<file path="config.mk">
export PLATFORM = asap7
export DESIGN_NAME = clock_monitor
export DESIGN_NICKNAME = d
export VERILOG_FILES = /design/src/rtl/clock_monitor_pkg.sv /design/src/rtl/sync_edge_detect.sv /design/src/rtl/clock_monitor.sv
export SDC_FILE = /design/constraint.sdc
export NUM_CORES = 1
export LEC_CHECK = 0
export ABC_AREA = 0
export BUFFER_PORTS_ARGS = -buffer_cell BUFx2_ASAP7_75t_R
export CAP_MARGIN = 20
export CELL_PAD_IN_SITES_DETAIL_PLACEMENT = 1
export CELL_PAD_IN_SITES_GLOBAL_PLACEMENT = 2
export CORE_ASPECT_RATIO = 0.75
export CORE_MARGIN = 1
export CORE_UTILIZATION = 44
export CORNER = TC
export CTS_CLUSTER_DIAMETER = 10
export DETAILED_ROUTE_END_ITERATION = 10
export HOLD_SLACK_MARGIN = 5.0
export PLACE_DENSITY = 0.9
export SKIP_CTS_REPAIR_TIMING = 1
export SLEW_MARGIN = 20
export SYNTH_ARGS = -nofsm -noshare
export SYNTH_HDL_FRONTEND = slang
export SYNTH_HIERARCHICAL = 1
export SYNTH_MINIMUM_KEEP_SIZE = 0
export SYNTH_SLANG_ARGS = --single-unit
</file>
<file path="constraint.sdc">
# times in ps, capacitances in fF
create_clock -name clk_in -period 500 [get_ports clk_in]
set_clock_uncertainty 20 [all_clocks]
set_input_delay 75 -clock clk_in [delete_from_list [all_inputs] [get_ports clk_in]]
set_output_delay 75 -clock clk_in [all_outputs]
set_load 2 [all_outputs]
</file>
<file path="src/rtl/clock_monitor_pkg.sv">
// Shared types and constants for the clock monitor and its users.
package clock_monitor_pkg;

    // Measurement FSM: IDLE waits for an arming edge, MEASURE times periods.
    typedef enum logic {
        IDLE    = 1'b0,
        MEASURE = 1'b1
    } state_t;

    // Default counter width and its saturation value.
    localparam int                       DEF_CNT_WIDTH = 16;
    localparam logic [DEF_CNT_WIDTH-1:0] CNT_MAX       = '1;

endpackage

</file>
<file path="src/rtl/sync_edge_detect.sv">
// Multi-stage synchronizer for an asynchronous level, followed by a history
// flop that turns transitions into single-cycle rise/fall pulses. Both edges
// see the same latency, so intervals measured between pulses are unbiased.
module sync_edge_detect #(
    parameter int SYNC_STAGES = 2
) (
    input  logic clk_in,
    input  logic rst,
    input  logic async_in,
    output logic level,
    output logic rise,
    output logic fall
);

    logic [SYNC_STAGES-1:0] r_sync;
    logic                   r_hist;

    // Shift the async input through the synchronizer, then into the history flop.
    always_ff @(posedge clk_in or negedge rst) begin
        if (!rst) begin
            r_sync <= '0;
            r_hist <= 1'b0;
        end else begin
            r_sync <= {r_sync[SYNC_STAGES-2:0], async_in};
            r_hist <= r_sync[SYNC_STAGES-1];
        end
    end

    assign level = r_sync[SYNC_STAGES-1];
    assign rise  = level & ~r_hist;
    assign fall  = ~level & r_hist;

endmodule

</file>
<file path="src/rtl/clock_monitor.sv">
// Measures period and high time of a slow asynchronous clock in clk_in
// cycles, and flags loss of that clock after TIMEOUT cycles without a rise.
module clock_monitor
    import clock_monitor_pkg::*;
#(
    parameter int CNT_WIDTH   = DEF_CNT_WIDTH,
    parameter int SYNC_STAGES = 2,
    parameter int TIMEOUT     = 1000
) (
    input  logic                 clk_in,
    input  logic                 rst,
    input  logic                 en,
    input  logic                 mon_clk,
    output logic [CNT_WIDTH-1:0] period,
    output logic [CNT_WIDTH-1:0] high_time,
    output logic                 valid,
    output logic                 clk_lost
);

    localparam logic [CNT_WIDTH-1:0] W_CNT_MAX = '1;
    localparam logic [CNT_WIDTH:0]   W_ONE     = {{CNT_WIDTH{1'b0}}, 1'b1};
    localparam logic [CNT_WIDTH:0]   W_TMO     = (CNT_WIDTH+1)'(TIMEOUT);

    logic                 w_unused_level;
    logic                 w_rise;
    logic                 w_fall;
    logic [CNT_WIDTH:0]   w_cnt_inc;
    logic [CNT_WIDTH-1:0] w_meas;
    logic                 w_timeout;

    logic [CNT_WIDTH-1:0] r_cnt;
    logic [CNT_WIDTH-1:0] r_hi_lat;
    logic [CNT_WIDTH-1:0] r_period;
    logic [CNT_WIDTH-1:0] r_high_time;
    logic                 r_valid;
    logic                 r_clk_lost;
    state_t               r_state;

    sync_edge_detect #(
        .SYNC_STAGES(SYNC_STAGES)
    ) u_sync (
        .clk_in  (clk_in),
        .rst     (rst),
        .async_in(mon_clk),
        .level   (w_unused_level),
        .rise    (w_rise),
        .fall    (w_fall)
    );

    // cnt+1 is kept one bit wider so a saturated counter never matches TIMEOUT.
    assign w_cnt_inc = {1'b0, r_cnt} + W_ONE;
    assign w_meas    = (r_cnt == W_CNT_MAX) ? W_CNT_MAX : w_cnt_inc[CNT_WIDTH-1:0];
    assign w_timeout = (w_cnt_inc == W_TMO);

    // Cycles since the last rise: cleared on rise or while disabled, saturating.
    always_ff @(posedge clk_in or negedge rst) begin
        if (!rst) begin
            r_cnt <= '0;
        end else if (!en || w_rise) begin
            r_cnt <= '0;
        end else if (r_cnt != W_CNT_MAX) begin
            r_cnt <= w_cnt_inc[CNT_WIDTH-1:0];
        end
    end

    // Arm on the first rise, then publish a measurement on every later rise;
    // a missing rise for TIMEOUT cycles flags loss and drops back to IDLE.
    always_ff @(posedge clk_in or negedge rst) begin
        if (!rst) begin
            r_state     <= IDLE;
            r_hi_lat    <= '0;
            r_period    <= '0;
            r_high_time <= '0;
            r_valid     <= 1'b0;
            r_clk_lost  <= 1'b0;
        end else begin
            r_valid <= 1'b0;
            if (!en) begin
                r_state <= IDLE;
            end else begin
                case (r_state)
                    IDLE: begin
                        if (w_rise) begin
                            r_state    <= MEASURE;
                            r_clk_lost <= 1'b0;
                        end else if (w_timeout) begin
                            r_clk_lost <= 1'b1;
                        end
                    end
                    MEASURE: begin
                        if (w_rise) begin
                            r_period    <= w_meas;
                            r_high_time <= r_hi_lat;
                            r_valid     <= 1'b1;
                        end else begin
                            if (w_fall) begin
                                r_hi_lat <= w_meas;
                            end
                            if (w_timeout) begin
                                r_clk_lost <= 1'b1;
                                r_state    <= IDLE;
                            end
                        end
                    end
                    default: r_state <= IDLE;
                endcase
            end
        end
    end

    assign period    = r_period;
    assign high_time = r_high_time;
    assign valid     = r_valid;
    assign clk_lost  = r_clk_lost;

endmodule

</file>
Word-level counts from Yosys, hierarchy flattened
Index checks and enable logic that the tools add are counted.

word-level totals
  word-level logic and storage cells = 40
  output and inout bits = 34
  flip-flop bits (word level) = 70

operators by class
  multiplexer cells = 14
  add/sub/neg operators = 1
  bitwise logic cells = 6
  reductions and logical operators = 6
  eq/ne operators = 4

operator list
  operator                                         number
  two-way mux 16 bit                               3
  adder 16 x 1 -> 17 bit, second input constant    1
  == test 17 x 10 -> 1 bit, second input constant  1
  == test 16 bit, second input constant            1
  != test 16 bit, second input constant            1
  two-way mux 1 bit                                9
  inverter 1 bit                                   4
  case mux 1 bit (2 select lines)                  2
  AND reduction 4 bit                              1
  AND reduction 3 bit                              1
  AND 1 bit                                        2
  != test 2 bit, second input constant             1
  AND reduction 2 bit                              1
  nonzero test 2 bit                               1
  logical NOT 1 bit                                1
  logical OR 1 bit                                 1

Depth between registers and ports, before layout
Gate-level depths: netlist of the first run.

  depth after elaboration = 6
  gate-level depth with buffers = 9
  mapped depth without buffers = 7

Cells and area by module
Netlist of the first run, hierarchy kept.

by module, submodules not included
  module            times used  cells an instance  area each (um^2)
  clock_monitor     1           295                45.358
  sync_edge_detect  1           8                  1.545

Worst setup path after synthesis of the first run
OpenSTA, ideal clock, no wires.

  kind = register to register
  start point = register r_cnt[0]
  end point = register r_clk_lost, in the netlist clk_lost
  required time = 452.2 ps
  path slack = 145.3 ps
  period minus slack after synthesis = 354.7 ps
  library setup time = 27.8 ps
  data arrival time = 306.9 ps
  stages on the path, launching flop included = 9
  path buffers = 2
  cells stage by stage = DFFASRHQNx1 -> BUFx6f -> OR3x2 -> OR3x1 -> BUFx6f -> OR4x1 -> XOR2x2 -> OR5x1 -> OAI22x1

on the way
  word-level cells in the longest chain between the ends = 5

ends and longest elaborated chain
  what                                  RTL line             source
  start: declaration                    clock_monitor.sv:31  logic [CNT_WIDTH-1:0] r_cnt;
  start signal: assignment              clock_monitor.sv:62  r_cnt <= w_cnt_inc[CNT_WIDTH-1:0];
  adder 16 x 1 -> 17 bit *              clock_monitor.sv:51  assign w_cnt_inc = {1'b0, r_cnt} + W_ONE;
  == test 17 x 10 -> 1 bit *            clock_monitor.sv:53  assign w_timeout = (w_cnt_inc == W_TMO);
  two-way mux 1 bit *                   -
  two-way mux 1 bit (on tied branches)  -
  case mux 1 bit (2 select lines) *     -
  end signal: assignment                clock_monitor.sv:75  r_clk_lost <= 1'b0;
  end signal: assignment                clock_monitor.sv:85  r_clk_lost <= 1'b0;
  end signal: assignment                clock_monitor.sv:87  r_clk_lost <= 1'b1;
  end: declaration                      clock_monitor.sv:36  logic r_clk_lost;

Every way passes the cells marked *; elsewhere a longest branch is shown, timed or not. The select of a mux whose other input is x is not followed.
A chain may end at the register's enable or synchronous reset.

Worst setup path after layout of the first run
  start point = register r_cnt[0]
  end point = register r_hi_lat[3]

on the way
  word-level cells in the longest chain between the ends = 2

ends and longest elaborated chain
  what                                                      RTL line                                  source
  adder 16 x 1 -> 17 bit or == test 16 bit (tied branches)  clock_monitor.sv:51, clock_monitor.sv:52
  two-way mux 16 bit *                                      clock_monitor.sv:52                       assign w_meas = (r_cnt == W_CNT_MAX) ? W_CNT_MAX : w_cnt_inc[CNT_WIDTH-1:0];
  end signal: assignment                                    clock_monitor.sv:97                       r_hi_lat <= w_meas;
  end: declaration                                          clock_monitor.sv:32                       logic [CNT_WIDTH-1:0] r_hi_lat;

Every way passes the cells marked *; elsewhere a longest branch is shown, timed or not.

==> impl_metrics.yaml, run 1 <==
die:
  die_w_um: 13.9
  start_util_pct: 45.7
  die_area_um2: 152
  rows: 32
  ios: 38
  core-area_um2: 103
  die_y_um: 10.9
worst_setup_path:
  cp-end-kind: "register"
  cp.arrival_ps: 424
  crit_family: "simple AND/OR/NAND/NOR gates"
  crit_type: "register to register"
  cp_max_fo: 12
  rr_startpoint: "r_cnt[0]$_DFFE_PN0P_"
  cpPeakStageDelay_ps: 86
  crit_cells: 6
  ff2ff_setup_slack_ps: 102
  critPathBufInv: 1
  cp.required_ps: 526
  path_cells: "OR3x2 -> OR3x1 -> NOR3x1 -> BUFx3 -> AO21x1 -> OA21x2"
  startpoint: "r_cnt[0]$_DFFE_PN0P_"
  critPathSlowestCell: "DFFASRHQNx1"
  rr_worst_depth: 6
  start_kind: "register"
synthesis:
  async_flop_share_pct: 100
  yosysUniqueCellTypes: 27
  synth_warnings: 33
  ys_ff_latch: 70
  synth_top_area_cell: "DFFASRHQNx1"
  seq_area_frac_synth_pct: 56.6
  netlist_area_um2: 46.9
  synth_common_cells: "DFFASRHQNx1 (70), OA21x2 (48), NAND2x1 (44), INVx1 (43), AND2x2 (17)"
  synthMostInstantiatedCell: "DFFASRHQNx1"
  syn_inst: 303
  synth_area_leaders: "DFFASRHQNx1 (57%), OA21x2 (10%), NAND2x1 (8.2%), INVx1 (4.0%), AND2x2 (3.2%)"
  avgSynthCellArea_um2: 0.155
  synthDominantCellAreaShare_pct: 56.6
  synthFlopType: "DFFASRHQNx1"
grt:
  overflow: 0
  grt_max_degree: 44
  grt_usage_pct: 7.26
  grt_first_pass_wirelength_um: 1390
  first_global_vias: 2783
route:
  wl_per_cell_um: 1.79
  vias: 2990
  wl_m2_um: 361
  antenna_left: 0
  first_iter_violations: 87
  route.detailed.drc: 0
  drtPass1Iterations: 4
  wl_m3_um: 398
  wl_um: 861
  via_per_inst: 6.23
  wl_m4_um: 74
job:
  drv_cap: 0
cells_and_area:
  n_fill_cell: 749
  design_area_um2: 55.6
  syn_to_final_growth_pct: 18.6
  multi_input_area_um2: 17.1
  seq_area_um2: 26.5
  final_nets: 415
  n_antenna_cell: 0
  drive_gt1_share_pct: 35.3
clock_tree:
  insertion_delay_ps: 63
  clk_pin_slew_ps: 23
  htreeDepth: 3
  cts_tree: "built"
  clk_path_buf_depth: 2
  ctsRootBufferMaster: "BUFx4"
  clock_sinks: 70
  cts_buffers: 9
placed_design:
  pre_cts_ws_ps: 109
  port_buffers: 37
  finalWeightedCongestion: 0.597
  postPlaceCellArea_um2: 53.7
  dpl.hpwl_um: 618
timing:
  worst_pin_slew_ps: 187
  finalCritPeriodShare_pct: 79.6
  hold_violations: 0
  max_slew_margin_pct: 41.6
  fmax_mhz: 2510
  fin_ws_ps: 102
  rsz0062_at_grt: "no"
  setup-tns-final_ps: 0
  hold_slack_ps: 17.4
  drv_slew: 0
  fin_crit_ps: 398
  finalSetupViolCount: 0
power_and_ir_drop:
  p_per_area_nw_per_um2: 8040
  p_leak_uw: 0.0377
  ir_drop_mv: 2.07
  power_uw: 447
min_path:
  worstHoldPathType: "input port to asynchronous set/reset pin"
outcome:
  status: "finished clean"
-- layout make-up --
type / count / area share (%)
clock buffers: 12 / 2.59
repair buffers: 43 / 5.84
multi-input cells: 173 / 30.8
clock inverters: 4 / 0.629
tie cells: 70 / 5.50
inverters: 44 / 3.56
well taps: 64 / 3.35
flip-flops and latches: 70 / 47.7
-- worst paths after layout --
check	to
worst max-delay path	r_hi_lat[3]$_DFFE_PN0P_
worst min-delay path	high_time[3]$_DFFE_PN0P_
worst max register to register	r_hi_lat[3]$_DFFE_PN0P_
worst min register to register	u_sync/r_sync[1]$_DFF_PN0_
max in group asynchronous	valid$_DFF_PN0_
min in group clk_in	r_state$_DFF_PN0_
-- metal layers --
layer / part of all wire [%] / global-route usage [%] / up-vias
M1: - / - / 1098
M2: 42 / 17.2 / 1709
M3: 46 / 13.4 / 150
M4: 8.6 / 3.02 / 33
M5: 3.0 / 2.29 / 0
M6: 0 / 0 / 0
M7: 0 / 0 / -
-- cells by family after synthesis --
| logic type | synth area share (%) |
|---|---|
| AO/OA/AOI/OAI | 14.2 |
| XOR/XNOR | 2.39 |
| flip-flops | 56.6 |
| AND/OR/NAND/NOR | 19.9 |
| other | 0.187 |
| buffers and inverters | 6.68 |
-- through the flow --
step,cells,util [%]
floorplan,371,-
detailed placement,462,52.3
global placement,462,52.3
finish,480,54.2
CTS,478,54.1
global route,480,54.2
-- power breakdown --
part | internal (µW) | switching (µW) | leakage (µW)
logic | 64.5 | 57.1 | 0.0233
registers | 188 | 20.7 | 0.0122
clock network | 56.2 | 60.7 | 0.00220
total | 309 | 139 | 0.0377
-- cell usage in the layout (no fill, tap or decap) --
cell | synthesis | layout
NAND2x1 | 44 | 44
INVx4 | 1 | 2
NOR2x1 | 5 | 5
OR2x2 | 9 | 9
BUFx8 | 0 | 3
BUFx6f | 2 | 1
OAI21x1 | 5 | 5
TIEHIx1 | 2 | 70
INVx6 | 0 | 1
INVx3 | 0 | 2
BUFx4 | 0 | 9
AND4x1 | 1 | 1
AO22x2 | 1 | 1
AO21x1 | 5 | 5
INVx1 | 43 | 42
OAI22x1 | 1 | 1
AND3x1 | 2 | 2
OR5x1 | 2 | 2
OR2x4 | 2 | 2
OA21x2 | 48 | 48
NOR3x1 | 1 | 1
DFFASRHQNx1 | 70 | 70
AND2x4 | 1 | 1
AND2x2 | 17 | 17
INVx2 | 0 | 1
BUFx3 | 0 | 3
NAND3x1 | 1 | 1
XOR2x2 | 7 | 7
OR3x1 | 11 | 11
AOI21x1 | 4 | 4
OR3x2 | 1 | 1
BUFx2 | 12 | 39
OR4x1 | 5 | 5
-- flip-flops by register name (all words and copies together), names as in the netlist --
name,count
u_sync/r_hist,1
valid,1
r_cnt,16
u_sync/r_sync,2
high_time,16
period,16
clk_lost,1
r_hi_lat,16
r_state,1
-- worst reg2reg max path: stages (launching register included) --
cell,delay (ps)
DFFASRHQNx1,86
OR3x2,57
OR3x1,56
NOR3x1,59
BUFx3,46
AO21x1,32
OA21x2,27
Power figures use the tool's default switching activity.
==> run 2: changes to the inputs <==
--- a/config.mk
+++ b/config.mk
@@ -12,12 +12,12 @@
 export CELL_PAD_IN_SITES_GLOBAL_PLACEMENT = 2
 export CORE_ASPECT_RATIO = 0.75
 export CORE_MARGIN = 1
-export CORE_UTILIZATION = 44
+export CORE_UTILIZATION = 37
 export CORNER = TC
 export CTS_CLUSTER_DIAMETER = 10
 export DETAILED_ROUTE_END_ITERATION = 10
 export HOLD_SLACK_MARGIN = 5.0
-export PLACE_DENSITY = 0.9
+export PLACE_DENSITY = 0.82
 export SKIP_CTS_REPAIR_TIMING = 1
 export SLEW_MARGIN = 20
 export SYNTH_ARGS = -nofsm -noshare
==> constraint.sdc (replaced) <==
# times in ps, capacitances in fF
create_clock -name clk_in -period 320 [get_ports clk_in]
set_clock_uncertainty 20 [all_clocks]
set_input_delay 48 -clock clk_in [delete_from_list [all_inputs] [get_ports clk_in]]
set_output_delay 48 -clock clk_in [all_outputs]
set_load 2 [all_outputs]
==> impl_metrics.yaml, run 2 (synthesis gave the netlist of run 1 again) <==
timing:
  hold_violations: 0
  worst_pin_slew_ps: 93.7
  fin_crit_ps: 319
  setup-tns-final_ps: 0
  finalSetupViolCount: 0
  finalCritPeriodShare_pct: 99.7
  rsz0062_at_grt: "yes"
  fin_ws_ps: 0.895
  fmax_mhz: 3130
  max_slew_margin_pct: 70.7
  drv_slew: 0
route:
  wl_per_cell_um: 1.72
  wl_m4_um: 64
  vias: 3065
  antenna_left: 0
  first_iter_violations: 92
  route.detailed.drc: 0
  wl_m2_um: 417
  via_per_inst: 5.91
  wl_m3_um: 391
  wl_um: 894
  drtPass1Iterations: 4
worst_setup_path:
  rr_worst_depth: 6
  crit_type: "register to register"
  cp-end-kind: "register"
  cp.required_ps: 360
  cp_max_fo: 3
  ff2ff_setup_slack_ps: 0.9
  cp.arrival_ps: 359
  rr_startpoint: "r_cnt[6]$_DFFE_PN0P_"
  timing.rr.end: "r_state$_DFF_PN0_"
  start_kind: "register"
clock_tree:
  ctsRootBufferMaster: "BUFx4"
  htreeDepth: 3
  cts_buffers: 9
  cts_tree: "built"
  insertion_delay_ps: 65
  clk_path_buf_depth: 2
  clk_pin_slew_ps: 24
  clock_sinks: 70
power_and_ir_drop:
  power_uw: 706
  p_leak_uw: 0.0442
  clkPwrFrac_pct: 26.5
  p_per_area_nw_per_um2: 12000
  p_int_uw: 483
  ir_drop_mv: 2.51
  power_frac_seq_pct: 45.9
  swShare_pct: 31.7
  combPwrFrac_pct: 27.6
  p_sw_uw: 224
cells_and_area:
  finalNonFillerCells: 519
  design_area_um2: 59.1
  layout_common_cells: "DFFASRHQNx1 (70), TIEHIx1 (70), OA21x2 (48), BUFx2 (46), NAND2x1 (44)"
  final_nets: 448
  seq_area_um2: 26.5
  multi_input_area_um2: 17.2
  syn_to_final_growth_pct: 26.0
  n_fill_cell: 793
  n_antenna_cell: 0
  drive_gt1_share_pct: 40.8
placed_design:
  dpl.hpwl_um: 666
  finalWeightedCongestion: 0.575
  port_buffers: 37
  dp_cells: 493
  postPlaceCellArea_um2: 56.3
  pre_cts_ws_ps: 0.539
min_path:
  worstHoldPathType: "input port to register"
  min_to: "u_sync/r_sync[0]$_DFF_PN0_"
  hold_start: "mon_clk"
  min_path_cells: 4
job:
  drv_cap: 0
grt:
  first_global_vias: 2769
  grt_usage_pct: 6.48
  overflow: 0
  grt_first_pass_wirelength_um: 1430
  grt_max_degree: 52
die:
  start_util_pct: 38.3
  rows: 35
  ios: 38
  die_w_um: 15
  core-area_um2: 122
  die_area_um2: 176
  die_y_um: 11.8
outcome:
  status: "finished clean"
[run 2: final cells by class]
cell class	instances	share of cell area, %
well taps	70	3.46
inverters	44	3.36
flip-flops and latches	70	44.9
tie cells	70	5.18
repair buffers	76	10.6
multi-input cells	173	29.1
clock inverters	5	1.14
clock buffers	11	2.25
[run 2: worst max path at each step]
stage / slack [ps] / start / cells past startpoint / to
floorplan: -29 / r_cnt[0]$_DFFE_PN0P_ / 8 / clk_lost$_DFFE_PN0P_
global placement: 4 / r_cnt[6]$_DFFE_PN0P_ / 6 / clk_lost$_DFFE_PN0P_
detailed placement: 0.5 / r_cnt[6]$_DFFE_PN0P_ / 6 / clk_lost$_DFFE_PN0P_
CTS: -2 / r_cnt[6]$_DFFE_PN0P_ / 6 / r_state$_DFF_PN0_
global route: -8 / r_cnt[5]$_DFFE_PN0P_ / 8 / period[5]$_DFFE_PN0P_
finish: 0.9 / r_cnt[6]$_DFFE_PN0P_ / 6 / r_state$_DFF_PN0_
[run 2: critical path: stages (launching register included)]
cell and delay (ps):
DFFASRHQNx1 64, OR4x1 48, OR4x1 47, OR2x2 28, XOR2x2 28, OR5x1 50, AO22x2 31
[run 2: per-layer routing]
metal  up-vias  track usage (%)  part of all wire, %
M4          28             2.58                  7.2
M3         119             11.2                   44
M5           0             1.83                  2.3
M1        1164                -                    -
M2        1754             16.4                   47
M7           -                0                    0
M6           0                0                    0
[run 2: metrics by stage]
stage               util (%)  hold WS, ps
floorplan                  -         6.84
global placement        46.0         27.0
detailed placement      46.0         27.9
CTS                     47.6        -39.8
global route            48.2         8.99
finish                  48.2         13.2
[run 2: power by group through the flow]
stage,combinational (µW),clock (µW),sequential (µW)
final,195,187,324
after CTS,196,190,325
after detailed placement,195,0,332
after global placement,193,0,331
after global routing,207,198,328
after floorplan,137,0,328
==> run 3: changes to the inputs <==
==> constraint.sdc (replaced) <==
# times in ps, capacitances in fF
create_clock -name clk_in -period 320 [get_ports clk_in]
set_clock_uncertainty 20 [all_clocks]
set_input_delay 16 -clock clk_in [delete_from_list [all_inputs] [get_ports clk_in]]
set_output_delay 16 -clock clk_in [all_outputs]
set_load 2 [all_outputs]
==> impl_metrics.yaml, run 3 (synthesis gave the netlist of run 1 again) <==
timing:
  hold_violations: 0
  drv_slew: 0
  max_slew_margin_pct: 69.2
  finalSetupViolCount: 2
  fmax_mhz: 3110
  finalCritPeriodShare_pct: 101
  fin_crit_ps: 322
  rsz0062_at_grt: "yes"
  worst_pin_slew_ps: 98.6
  fin_ws_ps: -1.88
clock_tree:
  insertion_delay_ps: 63
  cts_tree: "built"
  cts_buffers: 9
  ctsRootBufferMaster: "BUFx4"
  clock_sinks: 70
  clk_pin_slew_ps: 23
  clk_path_buf_depth: 2
  htreeDepth: 3
power_and_ir_drop:
  p_per_area_nw_per_um2: 12000
  clkPwrFrac_pct: 27.7
  p_sw_uw: 217
  combPwrFrac_pct: 27.2
  swShare_pct: 30.1
  p_leak_uw: 0.0456
  p_int_uw: 503
  power_frac_seq_pct: 45.1
  ir_drop_mv: 2.42
grt:
  grt_first_pass_wirelength_um: 1410
  overflow: 0
  grt_max_degree: 48
  first_global_vias: 2796
  grt_usage_pct: 6.36
worst_setup_path:
  crit_type: "register to register"
  cp.required_ps: 346
  cp_max_fo: 4
  start_kind: "register"
  cp.arrival_ps: 348
  rr_worst_depth: 7
  cp-end-kind: "register"
die:
  start_util_pct: 38.3
  die_w_um: 15
  core-area_um2: 122
  rows: 35
  die_area_um2: 176
  die_y_um: 11.8
  ios: 38
route:
  antenna_left: 0
  vias: 3032
  wl_per_cell_um: 1.68
  wl_um: 880
  route.detailed.drc: 0
  drtPass1Iterations: 3
  first_iter_violations: 85
  via_per_inst: 5.78
cells_and_area:
  seq_area_um2: 26.5
  layout_common_cells: "DFFASRHQNx1 (70), TIEHIx1 (70), BUFx2 (50), OA21x2 (48), NAND2x1 (44)"
  final_nets: 454
  n_fill_cell: 829
  drive_gt1_share_pct: 41.5
  finalNonFillerCells: 525
  syn_to_final_growth_pct: 27.4
  multi_input_area_um2: 17.3
  n_antenna_cell: 0
  fin_util_pct: 48.8
job:
  drv_cap: 0
min_path:
  worstHoldPathType: "input port to asynchronous set/reset pin"
placed_design:
  port_buffers: 37
  dpl.hpwl_um: 640
  finalWeightedCongestion: 0.589
  dp_cells: 493
outcome:
  status: "finished, violations left"
  violations: "negative setup slack"
==> run 3: final timing paths <==
path,endpoint,slack (ps),start
worst max-delay path,r_hi_lat[13]$_DFFE_PN0P_,-2,r_cnt[6]$_DFFE_PN0P_
worst min-delay path,high_time[4]$_DFFE_PN0P_,6,rst
worst max register to register,r_hi_lat[13]$_DFFE_PN0P_,-2,r_cnt[6]$_DFFE_PN0P_
worst min register to register,u_sync/r_sync[1]$_DFF_PN0_,27,u_sync/r_sync[0]$_DFF_PN0_
max in group asynchronous,period[2]$_DFFE_PN0P_,227,rst
min in group clk_in,r_state$_DFF_PN0_,11,en
==> run 3: stage by stage <==
| step | cell area, µm² | TNS (ps) | power, µW | hold WS (ps) | worst slack [ps] |
|---|---|---|---|---|---|
| 2_1_floorplan | 49.9 | -151 | 465 | -25.2 | -28.9 |
| 3_5_place_dp | 56.4 | 0 | 526 | 1.54 | 2.95 |
| 6_report | 59.8 | -3.13 | 719 | 6.37 | -1.88 |
| 4_1_cts | 58.3 | -1.82 | 724 | -71.8 | -1.19 |
| 5_1_grt | 59.8 | -44.5 | 747 | 7.42 | -7.35 |
| 3_3_place_gp | 56.4 | 0 | 524 | 1.43 | 4.69 |
==> run 3: metal layers <==
metal	wire, µm	global-route usage [%]	vias up
M1	-	-	1175
M2	396	15.8	1710
M3	394	11.2	121
M4	65	2.56	26
M5	22	1.93	0
M6	0	0	0
M7	0	0	-
==> run 3: worst max-delay path, stage by stage (launching register included) <==
cell and delay [ps]:
DFFASRHQNx1 64, OR4x1 49, OR3x1 35, BUFx3 26, OR3x1 33, XOR2x2 34, OR2x2 22, OA21x2 22
==> run 3: power groups by stage <==
stage | Combinational, µW | Sequential (µW) | Clock (µW)
floorplan | 137 | 328 | 0
global placement | 193 | 331 | 0
detailed placement | 194 | 332 | 0
CTS | 196 | 325 | 203
global route | 207 | 328 | 212
finish | 195 | 325 | 199
==> run 3: layout make-up <==
cell class	count	share of cell area [%]
Clock inverter	3	0.439
Clock buffer	13	2.85
Timing Repair Buffer	82	11.5
Inverter	44	3.32
Sequential cell	70	44.4
Tap cell	70	3.41
Tie cell	70	5.12
Multi-Input combinational cell	173	29.0
